**config.mk**
```make
export PLATFORM = ihp-sg13g2
export DESIGN_NAME = bpsk_upsampler
export DESIGN_NICKNAME = d
export VERILOG_FILES = /design/src/rtl/rfkit_pkg.sv /design/src/rtl/bpsk_upsampler_mapper.sv /design/src/rtl/bpsk_upsampler.sv
export SDC_FILE = /design/constraint.sdc
export NUM_CORES = 1
export LEC_CHECK = 0
export ABC_AREA = 1
export BUFFER_PORTS_ARGS = -buffer_cell sg13g2_buf_2
export CAP_MARGIN = 20
export CORE_MARGIN = 25
export CORE_UTILIZATION = 55
export DETAILED_ROUTE_END_ITERATION = 10
export MAX_ROUTING_LAYER = Metal4
export PLACE_DENSITY = 0.85
export SETUP_SLACK_MARGIN = 0.1
export SYNTH_ARGS = -nofsm -noshare
export SYNTH_HDL_FRONTEND = slang
export SYNTH_SLANG_ARGS = --single-unit
```
**constraint.sdc**
```tcl
create_clock -name clk -period 4.8 [get_ports clk]
set_input_delay 0.24 -clock clk [delete_from_list [all_inputs] [get_ports clk]]
set_output_delay 0.24 -clock clk [all_outputs]
set_load 0.01 [all_outputs]
```
**src/rtl/rfkit_pkg.sv**
```systemverilog
// Shared RF datapath types: the sample format used by the BPSK front end and fir_rrc.
package rfkit_pkg;

  localparam int SAMPLE_WIDTH = 12;
  localparam int SAMPLE_MAX   = 2047;

  typedef logic signed [SAMPLE_WIDTH-1:0] sample_t;

endpackage

```
**src/rtl/bpsk_upsampler_mapper.sv**
```systemverilog
// Combinational BPSK symbol mapper: bit 0 -> +AMPLITUDE, bit 1 -> -AMPLITUDE.
module bpsk_mapper
  import rfkit_pkg::*;
#(
  parameter int AMPLITUDE = SAMPLE_MAX
) (
  input  logic    bit_in,
  output sample_t sample
);

  localparam sample_t POS = sample_t'(AMPLITUDE);
  localparam sample_t NEG = sample_t'(-AMPLITUDE);

  assign sample = bit_in ? NEG : POS;

endmodule

```
**src/rtl/bpsk_upsampler.sv**
```systemverilog
// BPSK upsampler: one-entry bit buffer, symbol mapping and zero-stuffing to
// SAMPLES_PER_SYMBOL samples per symbol, with starvation tracking.
module bpsk_upsampler
  import rfkit_pkg::*;
#(
  parameter int SAMPLES_PER_SYMBOL = 4,
  parameter int AMPLITUDE          = 2047
) (
  input  logic        clk,
  input  logic        rst,
  input  logic        enable,
  input  logic        bit_in,
  input  logic        bit_valid,
  output logic        bit_ready,
  output sample_t     out,
  output logic        symbol_strobe,
  output logic        underflow,
  output logic [15:0] underflow_count
);

  if (SAMPLES_PER_SYMBOL < 2 || SAMPLES_PER_SYMBOL > 16) begin : g_bad_sps
    $error("bpsk_upsampler: SAMPLES_PER_SYMBOL must be in 2..16");
  end
  if (AMPLITUDE < 1 || AMPLITUDE > SAMPLE_MAX) begin : g_bad_amp
    $error("bpsk_upsampler: AMPLITUDE must be in 1..2047");
  end

  localparam int             PW         = $clog2(SAMPLES_PER_SYMBOL);
  localparam logic [PW-1:0]  PHASE_LAST = PW'(SAMPLES_PER_SYMBOL - 1);

  logic [PW-1:0] phase_q, phase_d;
  logic          hold_bit_q, hold_bit_d;
  logic          hold_valid_q, hold_valid_d;
  sample_t       out_q, out_d;
  logic          symbol_strobe_q, symbol_strobe_d;
  logic          underflow_q, underflow_d;
  logic [15:0]   underflow_count_q, underflow_count_d;

  logic    slot;
  logic    transfer;
  sample_t mapped;

  bpsk_mapper #(.AMPLITUDE(AMPLITUDE)) u_mapper (
    .bit_in (hold_bit_q),
    .sample (mapped)
  );

  // Ready in a slot even when full: the held bit is consumed on the same edge.
  assign slot      = enable && (phase_q == '0);
  assign bit_ready = !rst && (!hold_valid_q || slot);
  assign transfer  = bit_valid && bit_ready;

  always_comb begin
    phase_d           = phase_q;
    hold_bit_d        = hold_bit_q;
    hold_valid_d      = hold_valid_q;
    out_d             = '0;
    symbol_strobe_d   = 1'b0;
    underflow_d       = 1'b0;
    underflow_count_d = underflow_count_q;

    if (enable) begin
      phase_d = (phase_q == PHASE_LAST) ? '0 : phase_q + 1'b1;
      if (slot) begin
        if (hold_valid_q) begin
          out_d           = mapped;
          symbol_strobe_d = 1'b1;
          hold_valid_d    = 1'b0;
        end else begin
          underflow_d = 1'b1;
          if (underflow_count_q != 16'hFFFF) underflow_count_d = underflow_count_q + 16'd1;
        end
      end
    end else begin
      phase_d = '0;
    end

    // A refill overrides the consume above, so back-to-back symbols keep the entry full.
    if (transfer) begin
      hold_bit_d   = bit_in;
      hold_valid_d = 1'b1;
    end
  end

  always_ff @(posedge clk or posedge rst) begin
    if (rst) begin
      phase_q           <= '0;
      hold_bit_q        <= 1'b0;
      hold_valid_q      <= 1'b0;
      out_q             <= '0;
      symbol_strobe_q   <= 1'b0;
      underflow_q       <= 1'b0;
      underflow_count_q <= '0;
    end else begin
      phase_q           <= phase_d;
      hold_bit_q        <= hold_bit_d;
      hold_valid_q      <= hold_valid_d;
      out_q             <= out_d;
      symbol_strobe_q   <= symbol_strobe_d;
      underflow_q       <= underflow_d;
      underflow_count_q <= underflow_count_d;
    end
  end

  assign out             = out_q;
  assign symbol_strobe   = symbol_strobe_q;
  assign underflow       = underflow_q;
  assign underflow_count = underflow_count_q;

endmodule

```
**ihp-sg13g2_excerpts/config.mk**
```make
# Excerpt of ihp-sg13g2/config.mk
# The design's config.mk overrides what is set with ?=.
export DONT_USE_CELLS += \
sg13g2_lgcp_1 \
sg13g2_sighold \
sg13g2_slgcp_1 \
sg13g2_dfrbp_2
export IO_PLACER_V ?= Metal2
export IO_PLACER_H ?= Metal3
export MIN_ROUTING_LAYER    ?= Metal2
export MAX_ROUTING_LAYER    ?= Metal5
```
**ihp-sg13g2_excerpts/tech.lef**
```lef
# Excerpt of ihp-sg13g2/lef/sg13g2_tech.lef
LAYER Metal2
  TYPE ROUTING ;
  DIRECTION VERTICAL ;
  PITCH 0.48 ;
  WIDTH 0.20 ;
END Metal2
LAYER Metal3
  TYPE ROUTING ;
  DIRECTION HORIZONTAL ;
  PITCH 0.42 ;
  WIDTH 0.20 ;
END Metal3
LAYER Metal4
  TYPE ROUTING ;
  DIRECTION VERTICAL ;
  PITCH 0.48 ;
  WIDTH 0.20 ;
END Metal4
LAYER Metal5
  TYPE ROUTING ;
  DIRECTION HORIZONTAL ;
  PITCH 0.42 ;
  WIDTH 0.20 ;
END Metal5
# Excerpt of ihp-sg13g2/lef/sg13g2_stdcell.lef
SITE CoreSite
  CLASS CORE ;
  SIZE 0.48 BY 3.78 ;
END CoreSite
```
**ihp-sg13g2_excerpts/setRC.tcl**
```tcl
# Excerpt of ihp-sg13g2/setRC.tcl
# kohm/um and pF/um, for estimates until the routed wires are extracted.
set_layer_rc -layer Metal2 -resistance 2.53519E-03 -capacitance 1.69121E-04
set_layer_rc -layer Metal3 -resistance 1.54329E-03 -capacitance 1.82832E-04
set_layer_rc -layer Metal4 -resistance 6.31424E-04 -capacitance 1.66454E-04
set_layer_rc -layer Metal5 -resistance 6.84051E-04 -capacitance 8.57431E-05
set_wire_rc -signal -resistance 2.07259E-03 -capacitance 1.73072E-04
set_wire_rc -clock -resistance 2.48603E-03 -capacitance 1.44812E-04
```
**ihp-sg13g2_excerpts/cells.lib**
```liberty
/* Parts of the Liberty data used for synthesis and timing (excerpt, values as in the source).
   Cells: for some kinds of gate, the type with the most total area after synthesis of run 1. Some
   cells of the worst setup path after synthesis of run 1 are included. Some of that path's arcs
   have their delay table, with only the index points near the path's slews and loads. Everything
   else is left out. */
/* ihp-sg13g2/lib/sg13g2_stdcell_typ_1p20V_25C.lib */
library (sg13g2_stdcell_typ_1p20V_25C) {
  delay_model : table_lookup;
  capacitive_load_unit (1,pf);
  leakage_power_unit : "1pW";
  time_unit : "1ns";
  voltage_unit : "1V";
  nom_temperature : 25;
  nom_voltage : 1.2;
  operating_conditions (sg13g2_stdcell_typ_1p20V_25C) {
    process : 1;
    temperature : 25;
    voltage : 1.2;
  }
  lu_table_template (TIMING_DELAY_7x7ds1) {
    variable_1 : input_net_transition;
    variable_2 : total_output_net_capacitance;
  }
  cell (sg13g2_buf_1) {
    area : 7.2576;
    cell_leakage_power : 110.317;
    pin (X) {
      direction : "output";
      function : "A";
    }
    pin (A) {
      direction : "input";
      capacitance : 0.00226339;
    }
  }
  cell (sg13g2_buf_4) {
    area : 14.5152;
    pin (X) {
      direction : "output";
      function : "A";
      timing () {
        related_pin : "A";
        timing_sense : positive_unate;
        timing_type : combinational;
        cell_fall (TIMING_DELAY_7x7ds1) {
          index_1 ("0.0186, 0.0966");
          index_2 ("0.001, 0.0936");
          values ( \
            "0.0624446, 0.126646", \
            "0.0998451, 0.165055" \
          );
        }
      }
    }
    pin (A) {
      direction : "input";
      capacitance : 0.00370215;
    }
  }
  cell (sg13g2_dfrbpq_1) {
    area : 48.9888;
    cell_leakage_power : 510.516;
    pin (Q) {
      direction : "output";
      function : "IQ";
      timing () {
        related_pin : "CLK";
        timing_sense : non_unate;
        timing_type : rising_edge;
        cell_rise (TIMING_DELAY_7x7ds1) {
          index_1 ("0.0186, 0.0966");
          index_2 ("0.0234, 0.039");
          values ( \
            "0.221556, 0.264872", \
            "0.259702, 0.303134" \
          );
        }
      }
    }
    pin (CLK) {
      direction : "input";
      capacitance : 0.00276968;
    }
    pin (D) {
      direction : "input";
      capacitance : 0.00141962;
    }
    pin (RESET_B) {
      direction : "input";
      capacitance : 0.00508666;
    }
    ff (IQ,IQN) {
      clear : "RESET_B'";
      clocked_on : "CLK";
      next_state : "D";
    }
  }
  cell (sg13g2_inv_1) {
    area : 5.4432;
    cell_leakage_power : 63.0032;
    pin (Y) {
      direction : "output";
      function : "!(A)";
    }
    pin (A) {
      direction : "input";
      capacitance : 0.00286745;
    }
  }
  cell (sg13g2_nand2_1) {
    area : 7.2576;
    cell_leakage_power : 81.2456;
    pin (Y) {
      direction : "output";
      function : "!(A*B)";
      timing () {
        related_pin : "A";
        timing_sense : negative_unate;
        timing_type : combinational;
        cell_rise (TIMING_DELAY_7x7ds1) {
          index_1 ("0.0186, 0.0966");
          index_2 ("0.001, 0.0234");
          values ( \
            "0.022718, 0.0868603", \
            "0.0437056, 0.129513" \
          );
        }
      }
    }
    pin (A) {
      direction : "input";
      capacitance : 0.00288593;
    }
    pin (B) {
      direction : "input";
      capacitance : 0.00297812;
    }
  }
  cell (sg13g2_nor3_2) {
    area : 16.3296;
    pin (Y) {
      direction : "output";
      function : "!(A+B+C)";
      timing () {
        related_pin : "C";
        timing_sense : negative_unate;
        timing_type : combinational;
        cell_rise (TIMING_DELAY_7x7ds1) {
          index_1 ("0.0186, 0.0966, 0.174, 0.3294");
          index_2 ("0.001, 0.0468");
          values ( \
            "0.0462979, 0.253526", \
            "0.0695274, 0.282839", \
            "0.0837911, 0.313448", \
            "0.103388, 0.372808" \
          );
        }
      }
    }
    pin (A) {
      direction : "input";
      capacitance : 0.00575969;
    }
    pin (B) {
      direction : "input";
      capacitance : 0.0057518;
    }
    pin (C) {
      direction : "input";
      capacitance : 0.00557185;
    }
  }
}
```
# The excerpt's cells in the synthesized netlist of run 1

Cells by type:

| cell                          | number | area of all instances (um2) |
|---|---|---|
| dfrbpq_1                      | 24     | 1,175.7 |
| nand2_1                       | 35     | 254.0 |
| inv_1                         | 16     | 87.1 |
| buf_1                         | 11     | 79.8 |
| nor3_2                        | 3      | 49.0 |
| buf_4                         | 2      | 29.0 |
| types not in the excerpt (13) | 56     | 562.5 |
| all cells                     | 147    | 2,237.2 |

# Cell delays on the worst setup path before layout of run 1

No wires, ideal clock.

Path type: register to register
Clock arrival at the launching flip-flop: 0.0000 ns

Arcs:

| cell     | timing arc | edge in and out | input transition (ns) | fanout | load capacitance (pF) | arc delay (ns) | arrival at the output (ns) |
|---|---|---|---|---|---|---|---|
| dfrbpq_1 | CLK -> Q   | rise -> rise    | 0.0000                | 5      | 0.0272                | 0.2230         | 0.2230 |
| nand2_2  | B -> Y     | rise -> fall    | 0.1183                | 3      | 0.0136                | 0.0936         | 0.3166 |
| nor3_2   | C -> Y     | fall -> rise    | 0.0664                | 5      | 0.0170                | 0.1343         | 0.4508 |
| nand4_1  | A -> Y     | rise -> fall    | 0.1460                | 3      | 0.0136                | 0.2053         | 0.6561 |
| nor3_2   | C -> Y     | fall -> rise    | 0.1944                | 4      | 0.0141                | 0.1536         | 0.8098 |
| nand3_1  | A -> Y     | rise -> fall    | 0.1457                | 4      | 0.0156                | 0.1835         | 0.9932 |
| nor3_2   | C -> Y     | fall -> rise    | 0.1636                | 3      | 0.0089                | 0.1209         | 1.1141 |
| nand3_1  | A -> Y     | rise -> fall    | 0.1117                | 1      | 0.0036                | 0.0898         | 1.2039 |
| buf_4    | A -> X     | fall -> fall    | 0.0697                | 6      | 0.0205                | 0.1006         | 1.3044 |
| nand2_2  | A -> Y     | fall -> rise    | 0.0321                | 5      | 0.0204                | 0.0535         | 1.3580 |
| buf_8    | A -> X     | rise -> rise    | 0.0618                | 10     | 0.0320                | 0.0891         | 1.4470 |
| nand2_1  | A -> Y     | rise -> fall    | 0.0312                | 1      | 0.0028                | 0.0418         | 1.4889 |
| nand2_1  | A -> Y     | fall -> rise    | 0.0409                | 1      | 0.0014                | 0.0300         | 1.5189 |

Data arrival time: 1.5189 ns
Data required time: 4.6816 ns
Setup slack: 3.1628 ns

==> results of run 1 <==
## final cells by class
cell class / instances / area share
multi-input cells: 93 / 0.333
repair buffers: 43 / 0.149
inverters: 16 / 0.0345
clock buffers: 5 / 0.0180
flip-flops and latches: 24 / 0.466
## cell families (layout without fill, tap and decap cells)
family / count (synthesis) / after routing / synth area share
flops: 24 / 24 / 0.526
xor+xnor: 7 / 7 / 0.0454
mux: 1 / 1 / 0.00811
buf+inv: 30 / 64 / 0.0981
compound gates: 10 / 10 / 0.0406
simple gates: 75 / 75 / 0.282
## worst paths after layout
path                               startpoint                   to  slack (ns)  cells past startpoint
min in group asynchronous                 rst           phase_q[0]        0.33                      2
max reg2reg                underflow_count[0]   underflow_count[4]        2.62                     11
max in group asynchronous                 rst  underflow_count[10]        3.99                      4
min                                    enable           phase_q[1]        0.20                      3
max                        underflow_count[0]   underflow_count[4]        2.62                     11
min reg2reg                        hold_bit_q              out[10]        0.28                      1
## layer usage
layer / up-vias / GRT usage / routed length [microns]
Metal1: 540 / - / -
Metal2: 432 / 0.109 / 2080
Metal3: 19 / 0.0722 / 1880
Metal4: 0 / 0 / 117
Metal5: - / - / 0
## cell usage after synthesis
cell             number
sg13g2_buf_1         11
sg13g2_xnor2_1        4
sg13g2_dfrbpq_1      24
sg13g2_buf_4          2
sg13g2_nor3_2         3
sg13g2_xor2_1         3
sg13g2_a21oi_1        5
sg13g2_nor2b_1        5
sg13g2_nand2_2        3
sg13g2_nand4_1        1
sg13g2_buf_8          1
sg13g2_inv_1         16
sg13g2_nand3_1       17
sg13g2_nor2_2         1
sg13g2_nand2_1       35
sg13g2_nor2_1         9
sg13g2_nor3_1         1
sg13g2_o21ai_1        5
sg13g2_mux2_1         1
## through the flow
step / total power (uW) / area, sq um / cells / hold WS, ns
after floorplan: 361 / 2240 / 147 / 0.241
after global placement: 386 / 2480 / 176 / 0.255
after detailed placement: 390 / 2480 / 176 / 0.256
after CTS: 446 / 2530 / 181 / 0.195
after global routing: 459 / 2530 / 181 / 0.188
final: 442 / 2530 / 181 / 0.199
## critical path, stage by stage, from the launching register on
cell and delay [ns]:
sg13g2_dfrbpq_1 0.24, sg13g2_nand2_2 0.10, sg13g2_nor3_2 0.16, sg13g2_nand4_1 0.25
sg13g2_nor3_2 0.19, sg13g2_nand3_1 0.23, sg13g2_nor3_2 0.15, sg13g2_nand3_1 0.28
sg13g2_nand2_2 0.14, sg13g2_buf_1 0.20, sg13g2_nand2_1 0.09, sg13g2_nand2_1 0.04
## state kept, by name (all words and copies together) (netlist names)
signal	cells
underflow	1
underflow_count	16
phase_q	2
hold_valid_q	1
out	2
symbol_strobe	1
hold_bit_q	1
## power breakdown
group	total, uW	switching [uW]	internal (uW)
clock	58.1	37.2	20.8
sequential	314	14.8	299
combinational	70.3	38.4	31.9
==> out/qor.csv, run 1 <==
stage,metric,value,unit
detailed_routing,drtAntennaViolNets,0,
floorplanning,io_pins,36,
placement,rd_place_congestion,0.641,
timing,setup-violations-final,0,
worst_setup_path,critical_path_class,flop to flop,
clocking,clock-sinks,24,
cells_and_area,final_nets,188,
timing,drv_fanout,0,
logic_synthesis,synth_sequential_area_ratio,0.526,
detailed_routing,dr.first_iter.drc_count,62,
logic_synthesis,synth_cells,147,
status,run_status,finished clean,
logic_synthesis,synthDominantCellAreaShare,0.526,
cells_and_area,antennaDiodeCount,0,
detailed_routing,route.vias.total,991,
flow_run,cap_violations,0,
global_routing,global_route_wire_length_before_repair,6140,microns
logic_synthesis,post_synth_main_area_contributors,"sg13g2_dfrbpq_1 53%, sg13g2_nand2_1 11%, sg13g2_nand3_1 6.9%",
global_routing,maximum_number_of_pins_on_one_net_before_global_route_repair,9,
clocking,clk_pin_slew,0.06,ns
floorplanning,n_tap_cell,0,
timing,clock-skew-final,0.00290,ns
timing,slew_headroom,0.891,
clocking,htree_levels,2,
worst_setup_path,worst-endpoint-required,4.88,ns
clocking,cts_setup_buffers,0,
clocking,numCtsBuffers,5,
logic_synthesis,synth_cell_type_count,19,
placement,worst_slack_at_placement,2.65,ns
worst_setup_path,largest_fanout_on_the_critical_path,8,
cells_and_area,seq_area,1180,sq um
clocking,cts_tree,built,
power_and_ir_drop,powerDensity,175,nW/um^2
clocking,cts-resized-gates,0,
timing,setup_ws,2.62,ns
floorplanning,initial_core_util,0.588,
timing,max_freq,458,MHz
global_routing,grt_antenna_before_repair,0,
timing,post-route-period-util,0.455,
floorplanning,dieArea,12900,sq um
worst_setup_path,critical_path_arrival,2.27,ns
logic_synthesis,synthesized_net_count,152,
placement,buffer_ports.inserted,35,
cells_and_area,multi_input_area,842,sq um
logic_synthesis,synthesis.area_per_instance,15.2,sq um
placement,detailed_place_hpwl,3290,microns
worst_setup_path,capturing_element_type_of_the_critical_path,flop,
power_and_ir_drop,power.leakage,0.0935,uW
hold_path,hp-class,primary input to flop,
logic_synthesis,yosys_warnings,1,
floorplanning,floorplan.die.height,114,microns
clocking,clk_root_buffer_cell,sg13g2_buf_2,
global_routing,grt_pass1_vias,1004,
cells_and_area,layout_commonest_cell,sg13g2_buf_2,
logic_synthesis,synthesized_flop_and_latch_total,24,
detailed_routing,via_per_inst,5.48,
clocking,clock_path_buffers,2,
clocking,clock_latency,0.19,ns
detailed_routing,post-route-drc-count,0,
detailed_routing,routed_wire_length_per_instance,22.5,microns
global_routing,grtUsageTotal,0.0616,
cells_and_area,final_util,0.664,
global_routing,grt.overflow.total,0,
timing,final_period_minus_worst_setup_slack,2.18,ns
cells_and_area,nFillCells,188,
detailed_routing,detail_route.first_pass.iterations,4,
floorplanning,fp.coreArea,3800,sq um
cells_and_area,drive_gt1_frac,0.260,
cells_and_area,layout.cells.most_common_list,"40 x sg13g2_buf_2, 35 x sg13g2_nand2_1, 24 x sg13g2_dfrbpq_1",
timing,worstMarginPinSlew,0.274,ns
timing,report.final.hold_viol_count,0,
timing,unrepaired_setup_endpoints_after_global_routing,false,
timing,number_of_max_slew_violations_in_the_final_report,0,
floorplanning,chipWidth,114,microns
cells_and_area,syn_to_final_growth,12.9,%
logic_synthesis,synth_top_area_cell,sg13g2_dfrbpq_1,
worst_setup_path,critPathLaunchType,flop,
power_and_ir_drop,max-vdd-ir-drop,1.35,mV
clocking,cts_hold_buf,0,
timing,fin_tns_setup,0,ns
detailed_routing,wl,4080,microns
floorplanning,floorplan.rows,16,
logic_synthesis,synthesis.area,2240,sq um
Note: power is estimated with default switching activity, not from simulation.
==> run 2: changes to the inputs <==
CORE_UTILIZATION = 47   (was 55)
PLACE_DENSITY = 0.77   (was 0.85)
clock period = 1.9 ns   (was 4.8 ns; I/O delays follow)
==> run 2 against run 1 <==
Effect of this change: flip-flop and latch count did not move; sequential share of layout area decreased by 2.3 points; combinational power rose to 2.8 times the previous value; clock power grew to 2.6 times the previous value; power increased to 2.6 times the previous value; sequential power grew to 2.5 times the previous value; critical path depth unchanged; via count up 7.0%; worst setup slack got worse by 2.4 ns; final cell count up 9.4%; first-iteration DRC count grew 27%; highest routed layer unchanged.
==> out/qor.csv, run 2 (same netlist as run 1, synthesis figures left out) <==
stage,metric,value,unit,change
detailed_routing,via_per_inst,5.35,,was 5.48
timing,report.final.hold_viol_count,0,,unchanged
floorplanning,initial_core_util,0.511,,was 0.588
global_routing,grt_pass1_vias,1038,,was 1004
cells_and_area,final_util,0.608,,was 0.664
floorplanning,floorplan.rows,17,,was 16
cells_and_area,final_nets,205,,was 188
flow_run,cap_violations,0,,unchanged
timing,drv_fanout,0,,unchanged
timing,slew_headroom,0.911,,was 0.891
cells_and_area,post-route-cell-area,2660,sq um,was 2530 sq um
timing,setup-violations-final,0,,unchanged
floorplanning,fp.coreArea,4380,sq um,was 3800 sq um
cells_and_area,layout.cells.most_common_list,"42 x sg13g2_buf_2, 35 x sg13g2_nand2_1, 22 x sg13g2_dfrbpq_1, 22 x sg13g2_buf_1, 17 x sg13g2_nand3_1",,"was 40 x sg13g2_buf_2, 35 x sg13g2_nand2_1, 24 x sg13g2_dfrbpq_1"
timing,worstMarginPinSlew,0.222,ns,was 0.274 ns
worst_setup_path,critical_path.slowest_cell,sg13g2_dfrbpq_2,,was sg13g2_nand3_1
clocking,htree_levels,2,,unchanged
global_routing,grt.overflow.total,0,,unchanged
power_and_ir_drop,power.leakage,0.120,uW,was 0.0935 uW
global_routing,grt_antenna_before_repair,0,,unchanged
worst_setup_path,crit_path_cell_trace,"nand2_2, nor3_2, nand4_1, nor3_2, nand3_1, nor3_2, nand3_1, buf_2, buf_2, nand3_1, nand2_1",,"was nand2_2, nor3_2, nand4_1, nor3_2, nand3_1, nor3_2, nand3_1, nand2_2, buf_1, nand2_1, nand2_1"
timing,max_freq,600,MHz,was 458 MHz
detailed_routing,drtAntennaViolNets,0,,unchanged
worst_setup_path,largest_fanout_on_the_critical_path,8,,unchanged
worst_setup_path,worstRegToRegCells,11,,unchanged
placement,detailed_place_hpwl,3170,microns,was 3290 microns
timing,final_period_minus_worst_setup_slack,1.67,ns,was 2.18 ns
cells_and_area,syn_to_final_growth,19.1,%,was 12.9%
detailed_routing,route.vias.total,1060,,was 991
clocking,clk_pin_slew,0.08,ns,was 0.06 ns
timing,fin_tns_setup,0,ns,unchanged
power_and_ir_drop,powerDensity,428,nW/um^2,was 175 nW/um^2
global_routing,global_route_wire_length_before_repair,6260,microns,was 6140 microns
worst_setup_path,worst-endpoint-required,1.99,ns,was 4.88 ns
worst_setup_path,worst_setup_path_endpoint,underflow_count[1],,was underflow_count[4]
global_routing,grtUsageTotal,0.0569,,was 0.0616
worst_setup_path,timing.reg2reg.setup_slack,0.23,ns,was 2.62 ns
hold_path,hp-class,primary input to flop,,unchanged
detailed_routing,dr.first_iter.drc_count,79,,was 62
cells_and_area,largest_reg_flops,16,,unchanged
worst_setup_path,timing.rr.start,underflow_count[0],,unchanged
timing,post-route-period-util,0.876,,was 0.455
worst_setup_path,r2r_end,underflow_count[1],,was underflow_count[4]
floorplanning,chipWidth,119,microns,was 114 microns
clocking,clock-sinks,24,,unchanged
floorplanning,n_tap_cell,0,,unchanged
timing,number_of_max_slew_violations_in_the_final_report,0,,unchanged
floorplanning,dieArea,14200,sq um,was 12900 sq um
detailed_routing,post-route-drc-count,0,,unchanged
global_routing,maximum_number_of_pins_on_one_net_before_global_route_repair,9,,unchanged
worst_setup_path,worst_setup_sp,underflow_count[0],,unchanged
status,run_status,finished clean,,unchanged
worst_setup_path,critical_path_class,flop to flop,,unchanged
timing,clock-skew-final,0.0145,ns,was 0.00290 ns
floorplanning,io_pins,36,,unchanged
clocking,clock_latency,0.21,ns,was 0.19 ns
cells_and_area,drive_gt1_frac,0.263,,was 0.260
worst_setup_path,critical_path_arrival,1.76,ns,was 2.27 ns
cells_and_area,layout_commonest_cell,sg13g2_buf_2,,unchanged
placement,dpl_cell_area,2500,sq um,was 2480 sq um
power_and_ir_drop,max-vdd-ir-drop,5.28,mV,was 1.35 mV
timing,unrepaired_setup_endpoints_after_global_routing,true,,was false
worst_setup_path,capturing_element_type_of_the_critical_path,flop,,unchanged
detailed_routing,detail_route.first_pass.iterations,4,,unchanged
clocking,numCtsBuffers,5,,unchanged
clocking,clk_root_buffer_cell,sg13g2_buf_2,,unchanged
detailed_routing,routed_wire_length_per_instance,20.9,microns,was 22.5 microns
clocking,clock_path_buffers,2,,unchanged
placement,buffer_ports.inserted,35,,unchanged
floorplanning,floorplan.die.height,119,microns,was 114 microns
placement,rd_place_congestion,0.605,,was 0.641
worst_setup_path,critPathLaunchType,flop,,unchanged
clocking,cts_tree,built,,unchanged
cells_and_area,antennaDiodeCount,0,,unchanged
detailed_routing,wl,4150,microns,was 4080 microns
worst_setup_path,timing.critical_path.slowest_cell_delay,0.22,ns,was 0.28 ns
run 2: through the flow:
| step | cells | total power, uW | hold WS [ns] | setup slack [ns] |
|---|---|---|---|---|
| after floorplan | 147 | 911 | 0.182 | 0.263 |
| after global placement | 178 | 976 | 0.256 | 0.201 |
| after detailed placement | 178 | 981 | 0.262 | 0.0261 |
| after CTS | 186 | 1120 | 0.0419 | 0.117 |
| after global routing | 198 | 1190 | 0.0294 | 0.0645 |
| final | 198 | 1140 | 0.0462 | 0.235 |
run 2: timing repair:
action                     4_1_cts  5_1_grt
setup endpoints to repair        8       16
hold buffers                     0        0
resized for setup                0        5
pin swaps                        2        6
setup buffers                    3       12
run 2: report_power, final:
group	internal, uW	total, uW	switching [uW]
combinational	91.6	194	103
sequential	758	793	34.9
clock	52.6	152	99.7
total	903	1140	237
run 2: final cells by class:
type                       instances  area (sq um)
inverter                          16          87.1
multi-input combinational         93           842
clock buffer                       5          45.4
sequential                        24          1180
timing repair buffer              60           510
fill                             241          1720
run 2: worst min-delay path by stage:
stage | slack, ns | endpoint | from | cells past startpoint
floorplan | 0.18 | phase_q[1] | enable | 2
detailed placement | 0.26 | phase_q[1] | enable | 3
global placement | 0.26 | out[10] | hold_bit_q | 1
CTS | 0.04 | phase_q[1] | enable | 3
global route | 0.03 | phase_q[1] | enable | 3
finish | 0.05 | phase_q[1] | enable | 3
run 2: layer usage:
metal   vias up  global-route usage  wire, microns
Metal5        -                   -              0
Metal4        0                   0             49
Metal3       11              0.0671           1960
Metal2      476               0.100           2140
Metal1      573                   -              -
run 2: critical path: cells and delay by family, from the launching register on:
family	cells	cell delay, ns
AND/OR/NAND/NOR	9	1.10
buffers and inverters	2	0.23
flip-flops	1	0.22
==> run 3: changes to the inputs <==
ABC_AREA = unset   (was 1)
CORE_UTILIZATION = 46   (was 47)
GPL_TIMING_DRIVEN = 0   (was unset)
==> run 3 against run 2 <==
Effect of this change: worst setup slack improved by 0.49 ns; final cell count fell by 20%; sequential share of layout area up 3.3 points; synthesized area down 7.6%; critical path type unchanged; first-iteration DRC count is 62% lower.
==> out/qor.csv, run 3 <==
stage,metric,value,unit,change
detailed_routing,routed_wire_length_per_instance,23.8,microns,was 20.9 microns
logic_synthesis,yosys_warnings,1,,unchanged
logic_synthesis,synthesized_flop_and_latch_total,24,,unchanged
timing,setup_ws,0.727,ns,was 0.235 ns
power_and_ir_drop,netSwitchingPower,253,uW,was 237 uW
worst_setup_path,critical_path_class,flop to flop,,unchanged
clocking,numCtsBuffers,5,,unchanged
logic_synthesis,synthesis.area_per_instance,18.5,sq um,was 15.2 sq um
worst_setup_path,critPathLaunchType,flop,,unchanged
clocking,cts_setup_buffers,0,,was 3
clocking,clk_root_buffer_cell,sg13g2_buf_2,,unchanged
worst_setup_path,critical_path_arrival,1.25,ns,was 1.76 ns
cells_and_area,largest_reg_flops,16,,unchanged
global_routing,grt_util_metal3,0.0500,,was 0.0671
detailed_routing,wl,3760,microns,was 4150 microns
timing,post-route-period-util,0.617,,was 0.876
clocking,htree_levels,2,,unchanged
cells_and_area,drive_gt1_frac,0.291,,was 0.263
detailed_routing,via_per_inst,5.59,,was 5.35
power_and_ir_drop,pwr-share-seq,0.712,,was 0.696
global_routing,grt.busiest_layer,Metal2,,unchanged
floorplanning,floorplan.rows,17,,unchanged
worst_setup_path,capturing_element_type_of_the_critical_path,flop,,unchanged
cells_and_area,final_nets,165,,was 205
logic_synthesis,synth_cell_type_count,23,,was 19
logic_synthesis,synth_top_area_cell,sg13g2_dfrbpq_1,,unchanged
logic_synthesis,synthDominantCellAreaShare,0.569,,was 0.526
flow_run,cap_violations,0,,unchanged
placement,worst_slack_at_placement,0.747,ns,was 0.0261 ns
clocking,cts-resized-gates,0,,unchanged
global_routing,global_route_wire_length_before_repair,5790,microns,was 6260 microns
status,run_status,finished clean,,unchanged
worst_setup_path,largest_fanout_on_the_critical_path,5,,was 8
logic_synthesis,synthMostInstantiatedCell,sg13g2_dfrbpq_1,,was sg13g2_nand2_1
cells_and_area,layout_commonest_cell,sg13g2_buf_2,,unchanged
logic_synthesis,post_synth_main_area_contributors,"sg13g2_dfrbpq_1 57%, sg13g2_mux2_1 4.4%, sg13g2_nor4_2 4.2%",,"was sg13g2_dfrbpq_1 53%, sg13g2_nand2_1 11%, sg13g2_nand3_1 6.9%"
power_and_ir_drop,power.clock.fraction,0.124,,was 0.134
placement,rd_place_congestion,0.617,,was 0.605
floorplanning,n_tap_cell,0,,unchanged
clocking,clk_pin_slew,0.07,ns,was 0.08 ns
timing,worstMarginPinSlew,0.340,ns,was 0.222 ns
cells_and_area,layout.cells.most_common_list,"40 x sg13g2_buf_2, 24 x sg13g2_dfrbpq_1, 17 x sg13g2_buf_1",,"was 42 x sg13g2_buf_2, 35 x sg13g2_nand2_1, 22 x sg13g2_dfrbpq_1, 22 x sg13g2_buf_1, 17 x sg13g2_nand3_1"
detailed_routing,post-route-drc-count,0,,unchanged
timing,number_of_max_slew_violations_in_the_final_report,0,,unchanged
global_routing,grt_antenna_before_repair,0,,unchanged
global_routing,grtUsageTotal,0.0537,,was 0.0569
logic_synthesis,synthesized_net_count,117,,was 152
timing,setup-violations-final,0,,unchanged
logic_synthesis,synth_cells,112,,was 147
power_and_ir_drop,p_int,942,uW,was 903 uW
timing,max_freq,852,MHz,was 600 MHz
timing,fin_tns_setup,0,ns,unchanged
detailed_routing,route.vias.total,884,,was 1060
detailed_routing,dr.first_iter.drc_count,30,,was 79
detailed_routing,drtAntennaViolNets,0,,unchanged
floorplanning,initial_core_util,0.486,,was 0.511
power_and_ir_drop,power.combinational.fraction,0.164,,was 0.171
clocking,clock-sinks,24,,unchanged
detailed_routing,detail_route.first_pass.iterations,4,,unchanged
cells_and_area,antennaDiodeCount,0,,unchanged
power_and_ir_drop,power.leakage,0.125,uW,was 0.120 uW
clocking,cts_tree,built,,unchanged
placement,detailed_place_hpwl,3080,microns,was 3170 microns
timing,unrepaired_setup_endpoints_after_global_routing,false,,was true
cells_and_area,syn_to_final_growth,19.7,%,was 19.1%
power_and_ir_drop,max-vdd-ir-drop,4.78,mV,was 5.28 mV
floorplanning,chipWidth,117,microns,was 119 microns
clocking,clock_path_buffers,2,,unchanged
logic_synthesis,synthesis.area,2070,sq um,was 2240 sq um
clocking,cts_hold_buf,0,,unchanged
cells_and_area,nFillCells,225,,was 241
timing,drv_fanout,0,,unchanged
floorplanning,io_pins,36,,unchanged
logic_synthesis,most_frequent_cells_after_synthesis,"24 x sg13g2_dfrbpq_1, 11 x sg13g2_buf_1, 9 x sg13g2_a21oi_1, 9 x sg13g2_inv_1, 8 x sg13g2_nor2_1",,"was 35 x sg13g2_nand2_1, 24 x sg13g2_dfrbpq_1, 17 x sg13g2_nand3_1, 16 x sg13g2_inv_1, 11 x sg13g2_buf_1"
global_routing,grt.metal4_usage,0,,unchanged
timing,slew_headroom,0.864,,was 0.911
timing,clock-skew-final,0.00630,ns,was 0.0145 ns
logic_synthesis,synth_sequential_area_ratio,0.569,,was 0.526
timing,final_period_minus_worst_setup_slack,1.17,ns,was 1.67 ns
worst_setup_path,worst-endpoint-required,1.98,ns,was 1.99 ns
global_routing,grt.overflow.total,0,,unchanged
power_and_ir_drop,power_switching_share,0.211,,was 0.208
clocking,clock_latency,0.19,ns,was 0.21 ns
timing,report.final.hold_viol_count,0,,unchanged
global_routing,grt_pass1_vias,866,,was 1038
hold_path,hp-class,primary input to flop,,unchanged
floorplanning,floorplan.die.height,117,microns,was 119 microns
global_routing,gr-usage-metal2,0.112,,was 0.100
logic_synthesis,ys_dominant_reg_cell,sg13g2_dfrbpq_1,,unchanged
floorplanning,dieArea,13700,sq um,was 14200 sq um
global_routing,maximum_number_of_pins_on_one_net_before_global_route_repair,9,,unchanged
power_and_ir_drop,powerDensity,483,nW/um^2,was 428 nW/um^2
placement,buffer_ports.inserted,35,,unchanged
floorplanning,fp.coreArea,4260,sq um,was 4380 sq um
-- run 3: changes by cell type after synthesis, moves of 3 or more --
cell | before | now
sg13g2_nand4_1 | 1 | 4
sg13g2_nor3_1 | 1 | 5
sg13g2_mux2_1 | 1 | 5
sg13g2_nand2_2 | 3 | 0
sg13g2_nor4_2 | 0 | 4
sg13g2_nand2_1 | 35 | 3
sg13g2_a21oi_1 | 5 | 9
sg13g2_and2_1 | 0 | 5
sg13g2_nor3_2 | 3 | 0
sg13g2_inv_1 | 16 | 9
sg13g2_xnor2_1 | 4 | 1
sg13g2_nor2b_1 | 5 | 1
sg13g2_nand3_1 | 17 | 5
-- run 3: final timing paths --
path                                    start                  to  slack (ns)  cells after the start
max                        underflow_count[8]  underflow_count[5]        0.73                      4
min                                       rst        hold_valid_q        0.04                      2
max reg2reg                underflow_count[8]  underflow_count[5]        0.73                      4
min reg2reg                        hold_bit_q             out[10]        0.27                      1
max in group asynchronous                 rst  underflow_count[5]        1.38                      4
min in group asynchronous                 rst             out[10]        0.41                      4
-- run 3: layout make-up --
| type | count | area, sq um | area share |
|---|---|---|---|
| repair buffers | 41 | 361 | 0.146 |
| flip-flops and latches | 24 | 1180 | 0.475 |
| inverters | 9 | 49.0 | 0.0198 |
| multi-input cells | 67 | 748 | 0.302 |
| clock buffers | 5 | 45.4 | 0.0183 |
| plain buffers | 12 | 94.3 | 0.0382 |
-- run 3: per-layer routing --
| metal | wire [microns] | vias up |
|---|---|---|
| Metal5 | 0 | - |
| Metal4 | 37 | 0 |
| Metal3 | 1340 | 8 |
| Metal2 | 2380 | 387 |
| Metal1 | - | 489 |
-- run 3: logic make-up (layout without fill, tap and decap cells) --
family | count (synthesis) | in the layout | synth area share
multiplexers | 5 | 5 | 0.0439
flip-flops | 24 | 24 | 0.569
buffers and inverters | 21 | 67 | 0.0694
AO/OA/AOI/OAI | 15 | 15 | 0.0694
AND/OR/NAND/NOR | 42 | 42 | 0.213
XOR/XNOR | 5 | 5 | 0.0351
-- run 3: critical path: stages, from the launching register on --
cell and delay, ns:
sg13g2_dfrbpq_1 0.23, sg13g2_nand4_1 0.33, sg13g2_nor3_1 0.25, sg13g2_a21o_1 0.16, sg13g2_mux2_1 0.09
-- run 3: stage by stage --
stage | util | hold WS [ns] | std cells | total power (uW) | area [sq um]
after floorplan | - | 0.176 | 112 | 954 | 2070
after global placement | 0.560 | 0.244 | 147 | 1050 | 2380
after detailed placement | 0.570 | 0.247 | 153 | 1070 | 2430
after CTS | 0.581 | 0.0358 | 158 | 1210 | 2470
after global routing | 0.581 | 0.0178 | 158 | 1250 | 2470
final | 0.581 | 0.0378 | 158 | 1190 | 2470
-- run 3: power by group through the flow --
stage / combinational (uW) / clock (uW) / sequential [uW]
floorplan: 86.5 / 0 / 868
global placement: 192 / 0 / 860
detailed placement: 203 / 0 / 864
CTS: 204 / 152 / 851
global route: 221 / 169 / 862
finish: 196 / 148 / 851
